The PDK used here is IHP SG13G2 with a modified .lib file: the timing, capacitance and power values were changed, while the .lef, .gds and wire RC files are unchanged. All results below are for the modified .lib, and differ from what the original PDK gives.

`src/rtl/noc_ni_port.sv`:
```
// NoC network-interface port: credit-governed TX path from the GPU to the router,
// destination-filtered RX path from the router to the GPU, credit return and statistics.
module noc_ni_port #(
    parameter logic [5:0] NODE_ID  = 6'd21,
    parameter int         TX_DEPTH = 4,
    parameter int         RX_DEPTH = 4,
    parameter int         CREDITS  = 4
) (
    input  logic        ACLK,
    input  logic        ARESET,
    input  logic [15:0] gpu_tx_data,
    input  logic        gpu_tx_valid,
    output logic        gpu_tx_ready,
    output logic [15:0] gpu_rx_data,
    output logic        gpu_rx_valid,
    input  logic        gpu_rx_ready,
    output logic [15:0] link_out_flit,
    output logic        link_out_valid,
    input  logic        link_out_credit,
    input  logic [15:0] link_in_flit,
    input  logic        link_in_valid,
    output logic [1:0]  link_in_credit,
    output logic [15:0] tx_count,
    output logic [15:0] rx_count,
    output logic [15:0] drop_count,
    output logic        credit_err,
    output logic        rx_ovf_err
);

    localparam int         TX_AW    = $clog2(TX_DEPTH);
    localparam int         RX_AW    = $clog2(RX_DEPTH);
    localparam logic [3:0] CRED_MAX = 4'(CREDITS);

    function automatic logic [15:0] sat_inc(input logic [15:0] v);
        return (v == 16'hFFFF) ? v : v + 16'd1;
    endfunction

    genvar gi;

    // ---------------- TX path ----------------
    logic [TX_AW:0]             tx_wr_ptr_reg, tx_rd_ptr_reg;
    logic [TX_DEPTH-1:0][15:0]  tx_mem;
    logic                       tx_empty, tx_full, tx_push, tx_send;
    logic [15:0]                tx_head;
    logic [3:0]                 credit_cnt_reg, credit_cnt_next;
    logic                       credit_over;
    logic                       link_out_valid_reg;
    logic [15:0]                link_out_flit_reg;

    assign tx_empty     = (tx_wr_ptr_reg == tx_rd_ptr_reg);
    assign tx_full      = (tx_wr_ptr_reg[TX_AW] != tx_rd_ptr_reg[TX_AW]) &&
                          (tx_wr_ptr_reg[TX_AW-1:0] == tx_rd_ptr_reg[TX_AW-1:0]);
    assign gpu_tx_ready = !tx_full && !ARESET;
    assign tx_push      = gpu_tx_valid && gpu_tx_ready;
    // An empty FIFO forwards the incoming flit directly so injection costs one cycle.
    assign tx_send      = (!tx_empty || tx_push) && (credit_cnt_reg != 4'd0);
    assign tx_head      = tx_empty ? gpu_tx_data : tx_mem[tx_rd_ptr_reg[TX_AW-1:0]];

    generate
        for (gi = 0; gi < TX_DEPTH; gi++) begin : g_tx_entry
            logic [15:0] entry_reg;
            always_ff @(posedge ACLK or posedge ARESET) begin
                if (ARESET)
                    entry_reg <= '0;
                else if (tx_push && tx_wr_ptr_reg[TX_AW-1:0] == TX_AW'(gi))
                    entry_reg <= gpu_tx_data;
            end
            assign tx_mem[gi] = entry_reg;
        end
    endgenerate

    always_comb begin
        credit_cnt_next = credit_cnt_reg;
        credit_over     = link_out_credit && (credit_cnt_reg == CRED_MAX) && !tx_send;
        case ({tx_send, link_out_credit && !credit_over})
            2'b10:   credit_cnt_next = credit_cnt_reg - 4'd1;
            2'b01:   credit_cnt_next = credit_cnt_reg + 4'd1;
            default: credit_cnt_next = credit_cnt_reg;
        endcase
    end

    always_ff @(posedge ACLK or posedge ARESET) begin
        if (ARESET) begin
            tx_wr_ptr_reg      <= '0;
            tx_rd_ptr_reg      <= '0;
            credit_cnt_reg     <= CRED_MAX;
            link_out_valid_reg <= 1'b0;
            link_out_flit_reg  <= '0;
            tx_count           <= '0;
            credit_err         <= 1'b0;
        end else begin
            if (tx_push)
                tx_wr_ptr_reg <= tx_wr_ptr_reg + {{TX_AW{1'b0}}, 1'b1};
            if (tx_send) begin
                tx_rd_ptr_reg     <= tx_rd_ptr_reg + {{TX_AW{1'b0}}, 1'b1};
                link_out_flit_reg <= tx_head;
                tx_count          <= sat_inc(tx_count);
            end
            link_out_valid_reg <= tx_send;
            credit_cnt_reg     <= credit_cnt_next;
            if (credit_over)
                credit_err <= 1'b1;
        end
    end

    assign link_out_valid = link_out_valid_reg;
    assign link_out_flit  = link_out_flit_reg;

    // ---------------- RX path ----------------
    logic [RX_AW:0]             rx_wr_ptr_reg, rx_rd_ptr_reg;
    logic [RX_DEPTH-1:0][15:0]  rx_mem;
    logic                       rx_empty, rx_full, rx_dest_ok, rx_accept, rx_drop, rx_pop;
    logic [1:0]                 link_in_credit_reg;

    assign rx_empty     = (rx_wr_ptr_reg == rx_rd_ptr_reg);
    assign rx_full      = (rx_wr_ptr_reg[RX_AW] != rx_rd_ptr_reg[RX_AW]) &&
                          (rx_wr_ptr_reg[RX_AW-1:0] == rx_rd_ptr_reg[RX_AW-1:0]);
    assign rx_dest_ok   = (link_in_flit[15:10] == NODE_ID);
    // Fullness is judged before any same-cycle pop, so a full FIFO drops even while draining.
    assign rx_accept    = link_in_valid && rx_dest_ok && !rx_full;
    assign rx_drop      = link_in_valid && !rx_accept;
    assign gpu_rx_valid = !rx_empty;
    assign rx_pop       = gpu_rx_valid && gpu_rx_ready;
    assign gpu_rx_data  = rx_mem[rx_rd_ptr_reg[RX_AW-1:0]];

    generate
        for (gi = 0; gi < RX_DEPTH; gi++) begin : g_rx_entry
            logic [15:0] entry_reg;
            always_ff @(posedge ACLK or posedge ARESET) begin
                if (ARESET)
                    entry_reg <= '0;
                else if (rx_accept && rx_wr_ptr_reg[RX_AW-1:0] == RX_AW'(gi))
                    entry_reg <= link_in_flit;
            end
            assign rx_mem[gi] = entry_reg;
        end
    endgenerate

    always_ff @(posedge ACLK or posedge ARESET) begin
        if (ARESET) begin
            rx_wr_ptr_reg      <= '0;
            rx_rd_ptr_reg      <= '0;
            link_in_credit_reg <= '0;
            rx_count           <= '0;
            drop_count         <= '0;
            rx_ovf_err         <= 1'b0;
        end else begin
            if (rx_accept)
                rx_wr_ptr_reg <= rx_wr_ptr_reg + {{RX_AW{1'b0}}, 1'b1};
            if (rx_pop) begin
                rx_rd_ptr_reg <= rx_rd_ptr_reg + {{RX_AW{1'b0}}, 1'b1};
                rx_count      <= sat_inc(rx_count);
            end
            if (rx_drop)
                drop_count <= sat_inc(drop_count);
            if (link_in_valid && rx_dest_ok && rx_full)
                rx_ovf_err <= 1'b1;
            link_in_credit_reg <= {1'b0, rx_pop} + {1'b0, rx_drop};
        end
    end

    assign link_in_credit = link_in_credit_reg;

endmodule

```
`config.mk`:
```
export PLATFORM = ihp-sg13g2
export DESIGN_NAME = noc_ni_port
export DESIGN_NICKNAME = d
export VERILOG_FILES = /design/src/rtl/noc_ni_port.sv
export SDC_FILE = /design/constraint.sdc
export NUM_CORES = 1
export LEC_CHECK = 0
export ABC_AREA = 1
export BUFFER_PORTS_ARGS = -buffer_cell sg13g2_buf_2
export CORE_ASPECT_RATIO = 1.5
export CORE_MARGIN = 24
export CORE_UTILIZATION = 44
export CTS_BUF_LIST = sg13g2_buf_4
export DETAILED_ROUTE_END_ITERATION = 8
export LIB_FILES = /design/modified/sg13g2_stdcell_typ_1p20V_25C.lib
export PLACE_DENSITY = 0.7
export SLEW_MARGIN = 20
export SYNTH_ARGS = -nofsm -noshare
export SYNTH_HDL_FRONTEND = slang
export SYNTH_SLANG_ARGS = --single-unit
```
`constraint.sdc`:
```
create_clock -name ACLK -period 10.69 [get_ports ACLK]
set_input_delay 0.5345 -clock ACLK [delete_from_list [all_inputs] [get_ports ACLK]]
set_output_delay 0.5345 -clock ACLK [all_outputs]
set_load 0.02 [all_outputs]
```
`ihp-sg13g2_excerpts/config.mk`:
```
# Some lines of ihp-sg13g2/config.mk
# A value set with ?= is a default, which the design's own settings replace.
export DONT_USE_CELLS += \
sg13g2_lgcp_1 \
sg13g2_sighold \
sg13g2_slgcp_1 \
sg13g2_dfrbp_2
export IO_PLACER_V ?= Metal2
export IO_PLACER_H ?= Metal3
export MIN_ROUTING_LAYER    ?= Metal2
export MAX_ROUTING_LAYER    ?= Metal5
```
`ihp-sg13g2_excerpts/tech.lef`:
```
# Some lines of ihp-sg13g2/lef/sg13g2_tech.lef
LAYER Metal1
  TYPE ROUTING ;
  DIRECTION HORIZONTAL ;
  PITCH 0.42 ;
  WIDTH 0.16 ;
END Metal1
LAYER Metal2
  TYPE ROUTING ;
  DIRECTION VERTICAL ;
  PITCH 0.48 ;
  WIDTH 0.20 ;
END Metal2
LAYER Metal3
  TYPE ROUTING ;
  DIRECTION HORIZONTAL ;
  PITCH 0.42 ;
  WIDTH 0.20 ;
END Metal3
LAYER Metal4
  TYPE ROUTING ;
  DIRECTION VERTICAL ;
  PITCH 0.48 ;
  WIDTH 0.20 ;
END Metal4
LAYER Metal5
  TYPE ROUTING ;
  DIRECTION HORIZONTAL ;
  PITCH 0.42 ;
  WIDTH 0.20 ;
END Metal5
# Some lines of ihp-sg13g2/lef/sg13g2_stdcell.lef
SITE CoreSite
  CLASS CORE ;
  SIZE 0.48 BY 3.78 ;
END CoreSite
```
`ihp-sg13g2_excerpts/setRC.tcl`:
```
# Some lines of ihp-sg13g2/setRC.tcl
# kohm/um and pF/um, for estimates until the routed wires are extracted.
set_layer_rc -layer Metal2 -resistance 2.53519E-03 -capacitance 1.69121E-04
set_layer_rc -layer Metal3 -resistance 1.54329E-03 -capacitance 1.82832E-04
set_layer_rc -layer Metal4 -resistance 6.31424E-04 -capacitance 1.66454E-04
set_layer_rc -layer Metal5 -resistance 6.84051E-04 -capacitance 8.57431E-05
set_wire_rc -signal -resistance 2.07259E-03 -capacitance 1.73072E-04
set_wire_rc -clock -resistance 2.48603E-03 -capacitance 1.44812E-04
```
`ihp-sg13g2_excerpts/modified/cells.lib`:
```
/* modified .lib: these are not the original PDK's values */
/* Excerpt of the modified library that the flow read. It holds, for a selection of cell families,
   the type with the most total area after synthesis (run 1). Some cells of the worst setup path
   after synthesis (run 1) are included. Delay tables are given for some arcs of that path, cut to
   the rows and columns near its slews and loads. Where several tables fit an arc's edges, the
   slowest sets its delay; tables that set no delay on this path are left out. The other tables are
   samples, cut to their first index points. Everything else is left out. */
/* /design/modified/sg13g2_stdcell_typ_1p20V_25C.lib (modified) */
library (sg13g2_stdcell_typ_1p20V_25C) {
  delay_model : table_lookup;
  capacitive_load_unit (1,pf);
  leakage_power_unit : "1pW";
  time_unit : "1ns";
  voltage_unit : "1V";
  input_threshold_pct_fall : 50;
  input_threshold_pct_rise : 50;
  nom_voltage : 1.2;
  output_threshold_pct_fall : 50;
  output_threshold_pct_rise : 50;
  slew_lower_threshold_pct_fall : 20;
  slew_lower_threshold_pct_rise : 20;
  slew_upper_threshold_pct_fall : 80;
  slew_upper_threshold_pct_rise : 80;
  power_lut_template (POWER_7x7ds1) {
    variable_1 : input_transition_time;
    variable_2 : total_output_net_capacitance;
  }
  lu_table_template (TIMING_DELAY_7x7ds1) {
    variable_1 : input_net_transition;
    variable_2 : total_output_net_capacitance;
  }
  power_lut_template (passive_POWER_7x1ds1) {
    variable_1 : input_transition_time;
  }
  cell (sg13g2_a21oi_1) {
    area : 9.072;
    cell_leakage_power : 115.622;
    pin (Y) {
      direction : "output";
      function : "!((A1*A2)+B1)";
      internal_power () {
        related_pin : "B1";
        rise_power (POWER_7x7ds1) {
          index_1 ("0.0186, 0.0966");
          index_2 ("0.001, 0.0234");
          values ( \
            "0.00209454, 0.00251245", \
            "0.00203902, 0.00228001" \
          );
        }
      }
    }
    pin (A1) {
      direction : "input";
      capacitance : 0.00271253;
      rise_capacitance : 0.00268733;
      fall_capacitance : 0.00273773;
    }
    pin (A2) {
      direction : "input";
      capacitance : 0.00274454;
      rise_capacitance : 0.00278624;
      fall_capacitance : 0.00270284;
    }
    pin (B1) {
      direction : "input";
      capacitance : 0.00259046;
      rise_capacitance : 0.00265392;
      fall_capacitance : 0.00252701;
    }
  }
  cell (sg13g2_a21oi_2) {
    area : 14.5152;
    pin (Y) {
      direction : "output";
      function : "!((A1*A2)+B1)";
      timing () {
        related_pin : "B1";
        timing_sense : negative_unate;
        timing_type : combinational;
        when : "(A1 * !A2)";
        cell_rise (TIMING_DELAY_7x7ds1) {
          index_1 ("0.0186, 0.0966");
          index_2 ("0.001, 0.0468, 0.078");
          values ( \
            "0.0377872, 0.166566, 0.251668", \
            "0.062091, 0.199688, 0.285009" \
          );
        }
      }
    }
    pin (A1) {
      direction : "input";
      capacitance : 0.00523174;
      rise_capacitance : 0.0051823;
      fall_capacitance : 0.00528116;
    }
    pin (A2) {
      direction : "input";
      capacitance : 0.00547225;
      rise_capacitance : 0.00555422;
      fall_capacitance : 0.00539028;
    }
    pin (B1) {
      direction : "input";
      capacitance : 0.0050761;
      rise_capacitance : 0.00520348;
      fall_capacitance : 0.0049487;
    }
  }
  cell (sg13g2_and2_1) {
    area : 9.072;
    cell_leakage_power : 151.371;
    pin (X) {
      direction : "output";
      function : "(A*B)";
      timing () {
        related_pin : "A";
        timing_sense : positive_unate;
        timing_type : combinational;
        cell_rise (TIMING_DELAY_7x7ds1) {
          index_1 ("0.0186, 0.0966");
          index_2 ("0.001, 0.0234, 0.039");
          values ( \
            "0.0848608, 0.172905, 0.228845", \
            "0.126064, 0.215354, 0.271196" \
          );
        }
      }
    }
    pin (A) {
      direction : "input";
      capacitance : 0.00205947;
      rise_capacitance : 0.00206094;
      fall_capacitance : 0.002058;
    }
    pin (B) {
      direction : "input";
      capacitance : 0.00205426;
      rise_capacitance : 0.0020975;
      fall_capacitance : 0.00201102;
    }
  }
  cell (sg13g2_buf_2) {
    area : 9.072;
    cell_leakage_power : 99.8498;
    pin (X) {
      direction : "output";
      function : "A";
    }
    pin (A) {
      direction : "input";
      capacitance : 0.00201683;
      rise_capacitance : 0.00205051;
      fall_capacitance : 0.00198315;
    }
  }
  cell (sg13g2_buf_8) {
    area : 23.5872;
    pin (X) {
      direction : "output";
      function : "A";
      timing () {
        related_pin : "A";
        timing_sense : positive_unate;
        timing_type : combinational;
        cell_rise (TIMING_DELAY_7x7ds1) {
          index_1 ("0.0186, 0.0966");
          index_2 ("0.001, 0.1872, 0.312");
          values ( \
            "0.0737489, 0.169899, 0.227803", \
            "0.123656, 0.221357, 0.279065" \
          );
        }
      }
    }
    pin (A) {
      direction : "input";
      capacitance : 0.00659565;
      rise_capacitance : 0.00670581;
      fall_capacitance : 0.00648549;
    }
  }
  cell (sg13g2_dfrbpq_1) {
    area : 48.9888;
    cell_leakage_power : 275.679;
    pin (Q) {
      direction : "output";
      function : "IQ";
      timing () {
        related_pin : "CLK";
        timing_sense : non_unate;
        timing_type : rising_edge;
        cell_rise (TIMING_DELAY_7x7ds1) {
          index_1 ("0.0186, 0.0966");
          index_2 ("0.001, 0.0234, 0.039");
          values ( \
            "0.151623, 0.214909, 0.256926", \
            "0.188067, 0.251911, 0.29404" \
          );
        }
      }
    }
    pin (CLK) {
      direction : "input";
      capacitance : 0.00265889;
      rise_capacitance : 0.00285058;
      fall_capacitance : 0.00243526;
      internal_power () {
        rise_power (passive_POWER_7x1ds1) {
          index_1 ("0.0186, 0.0966");
          values ( \
            "0.010384, 0.0100209" \
          );
        }
      }
    }
    pin (D) {
      direction : "input";
      capacitance : 0.00136284;
      rise_capacitance : 0.00135315;
      fall_capacitance : 0.00137253;
    }
    pin (RESET_B) {
      direction : "input";
      capacitance : 0.00488319;
      rise_capacitance : 0.00489273;
      fall_capacitance : 0.00487524;
    }
    ff (IQ,IQN) {
      clear : "RESET_B'";
      clocked_on : "CLK";
      next_state : "D";
    }
  }
  cell (sg13g2_inv_1) {
    area : 5.4432;
    cell_leakage_power : 47.2524;
    pin (Y) {
      direction : "output";
      function : "!(A)";
    }
    pin (A) {
      direction : "input";
      capacitance : 0.00335492;
      rise_capacitance : 0.00341546;
      fall_capacitance : 0.00329438;
    }
  }
  cell (sg13g2_inv_2) {
    area : 7.2576;
    pin (Y) {
      direction : "output";
      function : "!(A)";
      timing () {
        related_pin : "A";
        timing_sense : negative_unate;
        timing_type : combinational;
        cell_fall (TIMING_DELAY_7x7ds1) {
          index_1 ("0.0186, 0.0966");
          index_2 ("0.001, 0.0468");
          values ( \
            "0.018687, 0.0774003", \
            "0.0369555, 0.126629" \
          );
        }
      }
    }
    pin (A) {
      direction : "input";
      capacitance : 0.00663961;
      rise_capacitance : 0.00675839;
      fall_capacitance : 0.00652082;
    }
  }
  cell (sg13g2_mux2_1) {
    area : 18.144;
    cell_leakage_power : 280.826;
    pin (X) {
      direction : "output";
      function : "(!S*A0)+(S*A1)";
      timing () {
        related_pin : "A0";
        timing_sense : positive_unate;
        timing_type : combinational;
        cell_rise (TIMING_DELAY_7x7ds1) {
          index_1 ("0.0186, 0.0966");
          index_2 ("0.001, 0.0234, 0.039");
          values ( \
            "0.0629876, 0.119291, 0.154682", \
            "0.0913016, 0.14787, 0.183338" \
          );
        }
      }
    }
    pin (A0) {
      direction : "input";
      capacitance : 0.00278055;
      rise_capacitance : 0.00282301;
      fall_capacitance : 0.00273808;
    }
    pin (A1) {
      direction : "input";
      capacitance : 0.00288461;
      rise_capacitance : 0.0029269;
      fall_capacitance : 0.00284232;
    }
    pin (S) {
      direction : "input";
      capacitance : 0.00505031;
      rise_capacitance : 0.00509659;
      fall_capacitance : 0.00500403;
    }
  }
  cell (sg13g2_nand2_1) {
    area : 7.2576;
    cell_leakage_power : 46.31;
    pin (Y) {
      direction : "output";
      function : "!(A*B)";
      timing () {
        related_pin : "A";
        timing_sense : negative_unate;
        timing_type : combinational;
        cell_rise (TIMING_DELAY_7x7ds1) {
          index_1 ("0.0186, 0.0966, 0.174");
          index_2 ("0.001, 0.0234");
          values ( \
            "0.0283975, 0.108575", \
            "0.054632, 0.161891", \
            "0.0677241, 0.204135" \
          );
        }
      }
    }
    pin (A) {
      direction : "input";
      capacitance : 0.00242418;
      rise_capacitance : 0.00245922;
      fall_capacitance : 0.00238914;
    }
    pin (B) {
      direction : "input";
      capacitance : 0.00250162;
      rise_capacitance : 0.00260067;
      fall_capacitance : 0.00240257;
    }
  }
  cell (sg13g2_nor2_1) {
    area : 7.2576;
    cell_leakage_power : 92.8743;
    pin (Y) {
      direction : "output";
      function : "!(A+B)";
      internal_power () {
        related_pin : "B";
        rise_power (POWER_7x7ds1) {
          index_1 ("0.0186, 0.0966");
          index_2 ("0.001, 0.0234, 0.039");
          values ( \
            "0.0015888, 0.00188597, 0.00188775", \
            "0.00152947, 0.00170581, 0.00173107" \
          );
        }
      }
    }
    pin (A) {
      direction : "input";
      capacitance : 0.00337515;
      rise_capacitance : 0.00334352;
      fall_capacitance : 0.00340679;
    }
    pin (B) {
      direction : "input";
      capacitance : 0.00324016;
      rise_capacitance : 0.00332197;
      fall_capacitance : 0.00315833;
    }
  }
  cell (sg13g2_nor2b_2) {
    area : 12.7008;
    pin (Y) {
      direction : "output";
      function : "!(A+!B_N)";
      timing () {
        related_pin : "A";
        timing_sense : negative_unate;
        timing_type : combinational;
        cell_rise (TIMING_DELAY_7x7ds1) {
          index_1 ("0.0186, 0.0966, 0.174");
          index_2 ("0.001, 0.0468, 0.078");
          values ( \
            "0.0298002, 0.16191, 0.249379", \
            "0.0497661, 0.196176, 0.28378", \
            "0.0598521, 0.228747, 0.317601" \
          );
        }
      }
    }
    pin (A) {
      direction : "input";
      capacitance : 0.00629553;
      rise_capacitance : 0.00646906;
      fall_capacitance : 0.00612202;
    }
    pin (B_N) {
      direction : "input";
      capacitance : 0.00297532;
      rise_capacitance : 0.00302477;
      fall_capacitance : 0.00292587;
    }
  }
  cell (sg13g2_o21ai_1) {
    area : 9.072;
    cell_leakage_power : 115.242;
    pin (Y) {
      direction : "output";
      function : "!((A1+A2)*B1)";
      timing () {
        related_pin : "A1";
        timing_sense : negative_unate;
        timing_type : combinational;
        cell_rise (TIMING_DELAY_7x7ds1) {
          index_1 ("0.0186, 0.0966");
          index_2 ("0.001, 0.0234");
          values ( \
            "0.0969202, 0.324259", \
            "0.138255, 0.371246" \
          );
        }
      }
    }
    pin (A1) {
      direction : "input";
      capacitance : 0.00289953;
      rise_capacitance : 0.00297919;
      fall_capacitance : 0.00281987;
    }
    pin (A2) {
      direction : "input";
      capacitance : 0.00287292;
      rise_capacitance : 0.00303368;
      fall_capacitance : 0.00271215;
    }
    pin (B1) {
      direction : "input";
      capacitance : 0.00276028;
      rise_capacitance : 0.00283767;
      fall_capacitance : 0.00268289;
    }
  }
  cell (sg13g2_xnor2_1) {
    area : 14.5152;
    cell_leakage_power : 126.599;
    pin (Y) {
      direction : "output";
      function : "!(A^B)";
    }
    pin (A) {
      direction : "input";
      capacitance : 0.00635262;
      rise_capacitance : 0.00639013;
      fall_capacitance : 0.00631512;
    }
    pin (B) {
      direction : "input";
      capacitance : 0.00574979;
      rise_capacitance : 0.00577386;
      fall_capacitance : 0.00572572;
    }
  }
  cell (sg13g2_xor2_1) {
    area : 14.5152;
    pin (X) {
      direction : "output";
      function : "(A^B)";
      timing () {
        related_pin : "B";
        timing_sense : positive_unate;
        timing_type : combinational;
        when : "!A";
        cell_rise (TIMING_DELAY_7x7ds1) {
          index_1 ("0.0186, 0.0966");
          index_2 ("0.001, 0.0234");
          values ( \
            "0.085339, 0.231816", \
            "0.121041, 0.269993" \
          );
        }
      }
    }
    pin (A) {
      direction : "input";
      capacitance : 0.00649216;
      rise_capacitance : 0.00656942;
      fall_capacitance : 0.00641487;
    }
    pin (B) {
      direction : "input";
      capacitance : 0.00580324;
      rise_capacitance : 0.00589495;
      fall_capacitance : 0.00571153;
    }
  }
}
```
# results with the modified .lib
# After elaboration in Yosys (flattened, before gate mapping)
# Index checks and enable logic that the tools add are counted.
[word_totals]
word_cells = 98
register_bits = 213
out_inout_bits = 87
[classes]
n_bitwise = 3
reduce_logical = 37
n_eq_ne = 19
n_lt_le_gt_ge = 2
muxes = 6
n_addsub = 10
[ops]
columns = ["op", "count"]
rows = [
  ["$bmux 16 s2", 2],
  ["$add 16x1->16 const B", 3],
  ["$eq 16x16->1 const B", 3],
  ["$mux 16", 3],
  ["$logic_and 1x1->1", 21],
  ["$add 3x1->3 const B", 4],
  ["$eq 2x2->1 const B", 5],
  ["$logic_not 1->1", 8],
  ["$pmux 4 s2", 1],
  ["$eq 2x1->1 const B", 3],
  ["$eq 3x3->1", 2],
  ["$eq 6x5->1 const B", 1],
  ["$lt 2x3->1 const B", 2],
  ["$reduce_and 2->1", 3],
  ["$add 4x1->4 const B", 1],
  ["$eq 2x2->1", 2],
  ["$eq 4x3->1 const B", 1],
  ["$logic_not 2->1", 2],
  ["$reduce_bool 4->1", 1],
  ["$sub 4x1->4 const B", 1],
  ["$not 1->1", 3],
  ["$add 1x1->2", 1],
  ["$ne 1x1->1", 2],
  ["$reduce_bool 2->1", 1],
  ["$logic_or 1x1->1", 1],
]

# Logic depth before layout (Yosys ltp)
# Gate-level depths: netlist (run 1).
[logic_depth]
ltp_word = 13
mapped_depth = 15

# Worst setup path after synthesis (run 1)
# No wires, ideal clock.
[synth_path]
kind = "input port to flip-flop"
from = "input ARESET"
to = "register tx_count[3]"
slack_ns = 5.351
stages = 10
t_arrival_ns = 5.215
setup_ns = 0.124
path_cell_list = "inv_1 > a221oi_1 > nor2_2 > inv_4 > a21oi_2 > buf_8 > inv_2 > nor2b_2 > and2_1 > xor2_1"
[synth_between]
elab_chain_len = 6
[synth_lines]
columns = ["element", "line", "text"]
rows = [
  ["start: declaration", "10", "input logic ARESET,"],
  ["$logic_not 1->1 (no line)", "--", ""],
  ["$logic_and 1x1->1", "53", "assign gpu_tx_ready = !tx_full && !ARESET;"],
  ["$logic_and 1x1->1", "54", "assign tx_push = gpu_tx_valid && gpu_tx_ready;"],
  ["$logic_or 1x1->1", "56", "assign tx_send = (!tx_empty || tx_push) && (credit_cnt_reg != 4'd0);"],
  ["$logic_and 1x1->1", "56", ""],
  ["$reduce_and 2->1 (no line)", "--", ""],
  ["end signal: assignment", "97", "tx_count <= sat_inc(tx_count);"],
  ["end: declaration", "23", "output logic [15:0] tx_count,"],
]
# No other way between the ends.
# A chain may end at the register's enable or synchronous reset.

# Worst setup path in the final report (run 1)
[layout_path]
from = "register rx_rd_ptr_reg[0]"
to = "output gpu_rx_data[13]"
[layout_between]
elab_chain_len = 2
[layout_lines]
columns = ["element", "line", "text"]
rows = [
  ["start: declaration", "110", "logic [RX_AW:0] rx_wr_ptr_reg, rx_rd_ptr_reg;"],
  ["start signal: assignment", "151", "rx_rd_ptr_reg <= rx_rd_ptr_reg + {{RX_AW{1'b0}}, 1'b1};"],
  ["$bmux 16 s2", "124", "assign gpu_rx_data = rx_mem[rx_rd_ptr_reg[RX_AW-1:0]];"],
  ["$mux 16 (implied by the code)", "124", ""],
  ["end: declaration", "14", "output logic [15:0] gpu_rx_data,"],
]
# No other way between the ends. The select of a mux whose other input is x is not followed.

# The excerpt's cells in the synthesized netlist (run 1)
[synth_cells_by_type]
columns = ["cell_type", "count", "total_area_um2"]
rows = [
  ["dfrbpq_1", 213, 10434.6],
  ["a21oi_1", 159, 1442.4],
  ["nor2_1", 146, 1059.6],
  ["inv_1", 103, 560.6],
  ["nand2_1", 71, 515.3],
  ["o21ai_1", 55, 499.0],
  ["xnor2_1", 33, 479.0],
  ["buf_2", 21, 190.5],
  ["xor2_1", 10, 145.2],
  ["buf_8", 6, 141.5],
  ["a21oi_2", 6, 87.1],
  ["nor2b_2", 3, 38.1],
  ["and2_1", 2, 18.1],
  ["mux2_1", 1, 18.1],
  ["inv_2", 1, 7.3],
  ["other types (17)", 195, 2007.2],
  ["total", 1025, 17643.7],
]

# Worst setup path after synthesis (run 1), arc by arc
# No wires, ideal clock.
[synth_launch]
kind = "input port to flip-flop"
input_arrival_ns = 0.5345
[synth_path_arcs]
columns = ["cell_type", "arc", "edges", "input_transition_ns", "load_pF", "arc_delay_ns", "out_arrival_ns"]
rows = [
  ["inv_1", "A -> Y", "fall -> rise", 0.0000, 1.0448, 3.1279, 3.6624],
  ["a221oi_1", "A1 -> Y", "rise -> fall", 4.5406, 0.0138, 0.7393, 4.4017],
  ["nor2_2", "B -> Y", "fall -> rise", 0.7060, 0.0154, 0.2057, 4.6074],
  ["inv_4", "A -> Y", "rise -> fall", 0.1852, 0.0263, 0.0777, 4.6851],
  ["a21oi_2", "B1 -> Y", "fall -> rise", 0.0568, 0.0067, 0.0663, 4.7514],
  ["buf_8", "A -> X", "rise -> rise", 0.0560, 0.0313, 0.1135, 4.8649],
  ["inv_2", "A -> Y", "rise -> fall", 0.0404, 0.0122, 0.0402, 4.9051],
  ["nor2b_2", "A -> Y", "fall -> rise", 0.0305, 0.0113, 0.0630, 4.9681],
  ["and2_1", "A -> X", "rise -> rise", 0.0639, 0.0086, 0.1388, 5.1070],
  ["xor2_1", "B -> X", "rise -> rise", 0.0642, 0.0014, 0.1085, 5.2155],
]
[synth_path_end]
t_arrival_ns = 5.2155
required_ns = 10.5664
slack_ns = 5.3509

# results with the modified .lib
==> impl_metrics.tcl, run 1 <==
set metrics [dict create \
    worstPathRequired_ns 10.16 \
    die_x_um 212 \
    regArea_mm2 0.0104 \
    post_dp_cell_area_mm2 0.0189 \
    power_density_mw_per_mm2 125 \
    relSlewSlack_pct 84.5 \
    path_buf_inv 4 \
    netlist_area_mm2 0.0176 \
    track_usage_pct 6.75 \
    postCtsSetupRepairBufs 0 \
    ir_drop_mv 1.97 \
    drtIter0Drc 324 \
    path_class "reg -> out" \
    nWellTaps 0 \
    dp_hpwl_um 24500 \
    crit_top_cell "buf_1" \
    synth.avg_cell_area_um2 17.2 \
    crit_slowest_cell "buf_1" \
    hold_buffers 0 \
    num_vias 7503 \
    finalCriticalPeriod_ns 2.65 \
    grt_pass1_vias 7764 \
    setup_viol 0 \
    tns_ns 0 \
    finalNetCount 1285 \
    ios 125 \
    startpoint "rx_rd_ptr_reg[0]" \
    drv_slew 0 \
    grt_pass1_wl_um 50000 \
    port_buffers 124 \
    path_delay_family "buffers and inverters" \
    drc 0 \
    numClockSinks 213 \
    netlist_instances 1025 \
    cp_slowest_stage_delay_ns 0.27 \
    gp_congestion 0.540 \
    multiInputGateArea_mm2 0.00602 \
    die_area_mm2 0.0620 \
    num_rows 64 \
    ctsResizeCount 0 \
    clock_tree.buffer_depth 3 \
    synth_nets 1063 \
    root_buffer "buf_4" \
    mostFrequentLayoutCells "dfrbpq_1 (213), a21oi_1 (159), nor2_1 (146)" \
    path_clk_slew_ns 0.06 \
    worst_slew_pin_slew_ns 0.390 \
    antenna_found_initial 0 \
    final_util_pct 50.3 \
    area_growth_pct 12.5 \
    clk_latency_ns 0.50 \
    yosys_register_bits 213 \
    num_antenna_cells 0 \
    stdcell_area_mm2 0.0199 \
    die_y_um 293 \
    wl_per_cell_um 24.8 \
    hold_viol_final 0 \
    crit_chain "buf_1 -> buf_1 -> buf_1 -> nor2_1 -> a21o_1 -> o21ai_1 -> buf_2" \
    drv_fanout 0 \
    metal4_length_um 249 \
    start_util_pct 44.7 \
    htreeDepth 3 \
    routed_wl_um 31400 \
    r2r-start "tx_rd_ptr_reg[1]" \
    num-fill-cells 2219 \
    grt_overflow_total 0 \
    cts_buffers 49 \
    hold_class "in -> reg" \
    drive_gt1_share_pct 18.6 \
    cp-start-kind "register" \
    ys_seq_area_share_pct 59.1 \
    wl_metal2_um 18300 \
    end_kind "primary output" \
    tritoncts "built" \
    p_leak_uw 1.36 \
    synth_warnings 1 \
    final_common_cell "dfrbpq_1" \
    maxCapViolCount 0 \
    rsz0062_at_grt "false" \
    viasPerCell 5.93 \
    skew_ns 0.0201 \
    netlist-cell-type-count 32 \
    metal3_length_um 12900 \
    holdWs_ns 0.268 \
    worstPathMaxFanout 8 \
    outcome "finished, final reports clean" \
    core_mm2 0.0395 \
    dr.pass1.iters 4 \
    place_inst 1196 \
    hp-start "link_in_flit[9]" \
    layout.cells.non_filler 1265 \
    fmax_ghz 0.377 \
    grt_max_degree 9 \
    finalCritPeriodShare_pct 24.8 \
    drtAntennaViolNets 0 \
    critPathArrivalTime_ns 2.12 \
]
final cells by class:
type	count	area share (%)
sequential	213	52.5
multi-input combinational	651	30.3
clock inverter	9	0.347
timing repair buffer	224	9.32
inverter	108	3.08
clock buffer	60	4.39
cell usage after synthesis:
cell      instances  area share [%]
and2_1            2            0.10
nor2_1          146             6.0
buf_2            21             1.1
nand3b_1          2            0.14
dfrbpq_1        213              59
xor2_1           10            0.82
mux2_1            1            0.10
nand2b_1         27             1.4
buf_4             8            0.66
nand2_1          71             2.9
nor2_2           12            0.74
o21ai_1          55             2.8
nor3_2            4            0.37
buf_8             6            0.80
nand3_1           9            0.46
nor4_1            4            0.25
inv_1           103             3.2
inv_2             1           0.041
inv_4             4            0.25
a21oi_2           6            0.49
a21oi_1         159             8.2
nor4_2            2            0.25
nor2b_2           3            0.22
nand4_1           8            0.49
nand2_2          10            0.62
buf_1            18            0.74
nor2b_1          28             1.4
xnor2_1          33             2.7
a221oi_1          1           0.082
a22oi_1          35             2.2
a21o_1            8            0.58
nor3_1           15            0.77
final timing paths:
path                       depth (start not counted)  slack, ns                          end
min in group asynchronous                          2       0.44            credit_cnt_reg[2]
min                                                3       0.27   g_rx_entry[1].entry_reg[9]
max in group asynchronous                          9       8.25   g_rx_entry[2].entry_reg[0]
max reg2reg                                       12       8.42   g_tx_entry[1].entry_reg[4]
min reg2reg                                        1       0.27  g_rx_entry[2].entry_reg[15]
max                                                7       8.04              gpu_rx_data[13]
power by group:
part           switching, uW  internal (uW)  total [uW]
Clock                    182            196         379
Combinational            432            238         671
Sequential               105           1330        1440
worst register-to-register path: stages, from the launching register on:
cell and delay [ns]:
dfrbpq_1 0.28, xnor2_1 0.16, nand2_2 0.09, inv_1 0.05
a21oi_2 0.07, nand2_2 0.18, nor3_2 0.21, buf_1 0.22
buf_1 0.23, buf_1 0.26, buf_1 0.27, nor2_1 0.07
a21oi_1 0.07
per-stage QoR:
step	power [uW]	setup slack, ns
2_1_floorplan	1920	5.35
3_3_place_gp	2110	7.77
3_5_place_dp	2130	7.70
4_1_cts	2500	8.01
5_1_grt	2640	7.82
6_report	2490	8.04
cell families after synthesis:
kind of cell,Yosys count,synth area share [%]
DFF,213,59.1
AOI/OAI and AO/OA,264,14.3
and+or+nand+nor,343,16.2
buffers and inverters,161,6.75
muxes,1,0.103
xor gates and xnor gates,43,3.54
metal layers:
metal	global-route usage [%]	part of all wire, %	vias to the layer above
Metal5	0	0	-
Metal4	0	0.79	0
Metal3	9.87	41	74
Metal2	18.1	58	3429
Metal1	-	-	4000
No activity file was read; power rests on OpenSTA's default activity.
==> inputs of run 2 (changes only) <==
==> constraint.sdc (replaced) <==
create_clock -name ACLK -period 2.59 [get_ports ACLK]
set_input_delay 0.1295 -clock ACLK [delete_from_list [all_inputs] [get_ports ACLK]]
set_output_delay 0.1295 -clock ACLK [all_outputs]
set_load 0.02 [all_outputs]
# results with the modified .lib
==> impl_metrics.tcl, run 2 (same netlist as run 1, synthesis figures left out) <==
set metrics [dict create \
    drv_slew 0 \
    metal3_length_um 13500 \
    port_buffers 124 \
    drive_gt1_share_pct 19.1 \
    drtAntennaViolNets 0 \
    hold_viol_final 0 \
    relSlewSlack_pct 86.2 \
    setup_viol 0 \
    ir_drop_mv 3.74 \
    postCtsSetupRepairBufs 0 \
    outcome "finished, final reports clean" \
    grt_pass1_vias 8036 \
    wl_per_cell_um 25.4 \
    hold_path_depth 1 \
    track_usage_pct 7.22 \
    critPathArrivalTime_ns 2.05 \
    dr.pass1.iters 5 \
    die_area_mm2 0.0620 \
    fmax_ghz 0.460 \
    metal4_length_um 751 \
    worst_slew_pin_slew_ns 0.346 \
    power_uw 10600 \
    grt_max_degree 9 \
    power_density_mw_per_mm2 511 \
    root_buffer "buf_4" \
    tns_ns 0 \
    viasPerCell 5.94 \
    start_util_pct 44.7 \
    mostFrequentLayoutCells "dfrbpq_1 (213), a21oi_1 (159), nor2_1 (146)" \
    numClockSinks 213 \
    num_antenna_cells 0 \
    clock_tree.buffer_depth 3 \
    regArea_mm2 0.0104 \
    finalNetCount 1323 \
    ios 125 \
    dp_hpwl_um 25400 \
    cts_buffers 51 \
    maxCapViolCount 0 \
    core_mm2 0.0395 \
    drv_fanout 0 \
    final_common_cell "dfrbpq_1" \
    end_kind "primary output" \
    nWellTaps 0 \
    multiInputGateArea_mm2 0.00602 \
    gp_congestion 0.522 \
    drtIter0Drc 415 \
    final_util_pct 52.3 \
    hold_class "reg -> reg" \
    htreeDepth 3 \
    reg2reg_depth 11 \
    num_vias 7814 \
    clk_latency_ns 0.52 \
    routed_wl_um 33400 \
    worstPathMaxFanout 8 \
    path_class "reg -> out" \
    holdWs_ns 0.274 \
    skew_ns 0.0282 \
    die_y_um 293 \
    cp-start-kind "register" \
    finalCritPeriodShare_pct 84.0 \
    path_clk_slew_ns 0.06 \
    grt_overflow_total 0 \
    wl_metal2_um 19100 \
    grt_pass1_wl_um 53100 \
    tritoncts "built" \
    worstPathRequired_ns 2.46 \
    area_growth_pct 17.0 \
    finalCriticalPeriod_ns 2.18 \
    num-fill-cells 2186 \
    antenna_found_initial 0 \
    drc 0 \
    rsz0062_at_grt "false" \
    p_leak_uw 1.31 \
    num_rows 64 \
    die_x_um 212 \
    highest_layer "Metal4" \
]
## run 2: final timing paths
| check | end | slack [ns] | start |
|---|---|---|---|
| max | gpu_rx_data[15] | 0.41 | rx_rd_ptr_reg[0] |
| min | g_rx_entry[2].entry_reg[15] | 0.27 | g_rx_entry[2].entry_reg[15] |
| max reg2reg | link_out_flit[4] | 0.85 | tx_wr_ptr_reg[0] |
| min reg2reg | g_rx_entry[2].entry_reg[15] | 0.27 | g_rx_entry[2].entry_reg[15] |
| max in group asynchronous | g_tx_entry[0].entry_reg[0] | 0.91 | ARESET |
| min in group asynchronous | link_out_flit[13] | 0.39 | ARESET |
## run 2: stage by stage
step,instance area [um2],cells,setup slack (ns)
3_5_place_dp,18900,1197,0.863
5_1_grt,20600,1316,0.240
4_1_cts,20600,1316,0.382
2_1_floorplan,17700,1025,0.434
6_report,20600,1316,0.414
3_3_place_gp,18900,1197,0.874
## run 2: power breakdown
group	total, uW	internal [uW]	switching (uW)
Combinational	2820	1020	1800
Sequential	5940	5510	432
Clock	1800	989	806
Total	10600	7510	3040
## run 2: area by class of cell
class	instances	area share, %
sequential	213	50.5
multi-input combinational	651	29.2
timing repair buffer	260	11.8
clock buffer	74	5.20
inverter	108	2.99
clock inverter	10	0.351
## run 2: worst max-delay path, cell delays in order, from the launching register on
cell      delay, ns
dfrbpq_1       0.23
buf_1          0.26
buf_1          0.24
buf_1          0.24
nor2_1         0.07
a21o_1         0.12
o21ai_1        0.17
buf_2          0.20
## run 2: per-layer routing
layer	up-vias	GRT usage, %
Metal5	-	0
Metal2	3610	19.8
Metal1	4078	-
Metal4	0	0.00709
Metal3	126	10.2
## run 2: repair_timing
action	CTS	global route
hold buffers	35	0
hold endpoints to repair	133	0
resized for setup	0	0
==> inputs of run 3 (changes only) <==
==> constraint.sdc (replaced) <==
create_clock -name ACLK -period 2.1 [get_ports ACLK]
set_input_delay 0.105 -clock ACLK [delete_from_list [all_inputs] [get_ports ACLK]]
set_output_delay 0.105 -clock ACLK [all_outputs]
set_load 0.02 [all_outputs]
# results with the modified .lib
==> impl_metrics.tcl, run 3 (same netlist as run 1, synthesis figures left out) <==
set metrics [dict create \
    outcome "finished, final reports clean" \
    final_util_pct 52.4 \
    multiInputGateArea_mm2 0.00602 \
    num_rows 64 \
    ios 125 \
    cp_slowest_stage_delay_ns 0.59 \
    viasPerCell 5.87 \
    num_vias 7766 \
    maxCapViolCount 0 \
    dp_hpwl_um 25000 \
    die_x_um 212 \
    post_dp_cell_area_mm2 0.0190 \
    critPathArrivalTime_ns 2.43 \
    tritoncts "built" \
    place_inst 1210 \
    relSlewSlack_pct 85.6 \
    track_usage_pct 7.04 \
    crit_slowest_cell "dlygate4sd3_1" \
    finalNetCount 1337 \
    drive_gt1_share_pct 19.0 \
    core_mm2 0.0395 \
    dr.pass1.iters 4 \
    finalCriticalPeriod_ns 2.05 \
    routed_wl_um 32900 \
    mostFrequentLayoutCells "dfrbpq_1 (213), a21oi_1 (159), nor2_1 (146)" \
    skew_ns 0.0193 \
    start_util_pct 44.7 \
    grt_pass1_wl_um 51600 \
    wl_per_cell_um 24.9 \
    port_buffers 124 \
    crit_chain "dlygate4sd3_1 -> buf_2 -> nand3_1 -> nor4_1 -> dlygate4sd3_1 -> nor2b_2 -> nand2_2 -> nor2_2 -> buf_1 -> nor2_1 -> a21oi_1" \
    p_leak_uw 1.31 \
    grt_pass1_vias 7869 \
    path_clk_slew_ns 0.06 \
    crit_top_cell "dlygate4sd3_1" \
    numClockSinks 213 \
    area_growth_pct 17.3 \
    tns_ns 0 \
    drv_slew 0 \
    worstPathRequired_ns 2.49 \
    grt_overflow_total 0 \
    root_buffer "buf_4" \
    layout.cells.non_filler 1323 \
    final_common_cell "dfrbpq_1" \
    drc 0 \
    num-fill-cells 2168 \
    stdcell_area_mm2 0.0207 \
    regArea_mm2 0.0104 \
    hold_viol_final 0 \
    nWellTaps 0 \
    setup_viol 0 \
    clk_latency_ns 0.51 \
    cts_buffers 49 \
    fmax_ghz 0.488 \
    worstPathMaxFanout 8 \
    gp_congestion 0.527 \
    num_antenna_cells 0 \
    die_y_um 293 \
    path_class "in -> reg" \
    die_area_mm2 0.0620 \
    worst_slew_pin_slew_ns 0.362 \
    drtAntennaViolNets 0 \
    drv_fanout 0 \
    grt_max_degree 9 \
    ir_drop_mv 6.96 \
    end_kind "register" \
    clock_tree.buffer_depth 3 \
    htreeDepth 3 \
    rsz0062_at_grt "false" \
    power_density_mw_per_mm2 623 \
    antenna_found_initial 0 \
    hold_class "reg -> reg" \
    finalCritPeriodShare_pct 97.5 \
    cp-start-kind "primary input" \
    drtIter0Drc 408 \
]
run 3: cell count changes in the layout (fill, tap and decap cells not counted):
| cell | previous run | this run |
|---|---|---|
| buf_1 | 101 | 109 |
| buf_4 | 74 | 70 |
| nor2b_2 | 3 | 4 |
| inv_8 | 0 | 1 |
| inv_2 | 11 | 6 |
| nor2b_1 | 28 | 27 |
| buf_2 | 124 | 132 |
| inv_4 | 5 | 4 |
run 3: path summary, 6_finish.rpt:
path,slack (ns),depth (start not counted),end,start
max in group asynchronous,0.31,8,rx_count[5],ARESET
min reg2reg,0.27,1,g_rx_entry[2].entry_reg[15],g_rx_entry[2].entry_reg[15]
max reg2reg,0.28,11,link_out_flit[6],tx_wr_ptr_reg[0]
min,0.27,1,g_rx_entry[2].entry_reg[15],g_rx_entry[2].entry_reg[15]
max,0.05,11,g_rx_entry[3].entry_reg[1],link_in_valid
min in group asynchronous,0.42,3,g_tx_entry[2].entry_reg[12],ARESET
run 3: timing repair:
action | CTS | global route
gates resized for setup | 1 | 6
endpoints found under the hold margin | 137 | 0
hold buffers | 35 | 0
setup buffers | 0 | 3
setup endpoints to repair | 3 | 20
pin swaps | 0 | 1
run 3: power breakdown:
group | internal, uW | switching, uW
clock network | 1150 | 938
logic | 1280 | 2210
registers | 6790 | 525
run 3: layout make-up:
cell class	instances	share of cell area [%]
repair buffers	276	12.4
inverters	108	3.02
clock inverters	5	0.175
multi-input cells	651	29.1
clock buffers	70	4.91
flip-flops and latches	213	50.4
run 3: routing by layer:
metal   track usage, %  wire (um)  share of wire (%)
Metal5               0         17              0.052
Metal4               0        520                1.6
Metal3            10.2      13500                 41
Metal2            19.0      18900                 57
run 3: through the flow:
stage / total power (uW) / hold WS, ns / worst slack [ns]
final: 12900 / 0.273 / 0.0519
after floorplan: 9690 / 0.212 / 0.477
after global placement: 10800 / 0.257 / 0.342
after CTS: 13000 / 0.276 / 0.0258
after detailed placement: 10800 / 0.260 / 0.300
after global routing: 13700 / 0.266 / 0.00448
run 3: worst max-delay path: cells and delay by family:
family	cells	cell delay [ns]
buffers and inverters	4	1.44
AOI/OAI and AO/OA	1	0.08
and+or+nand+nor	6	0.81
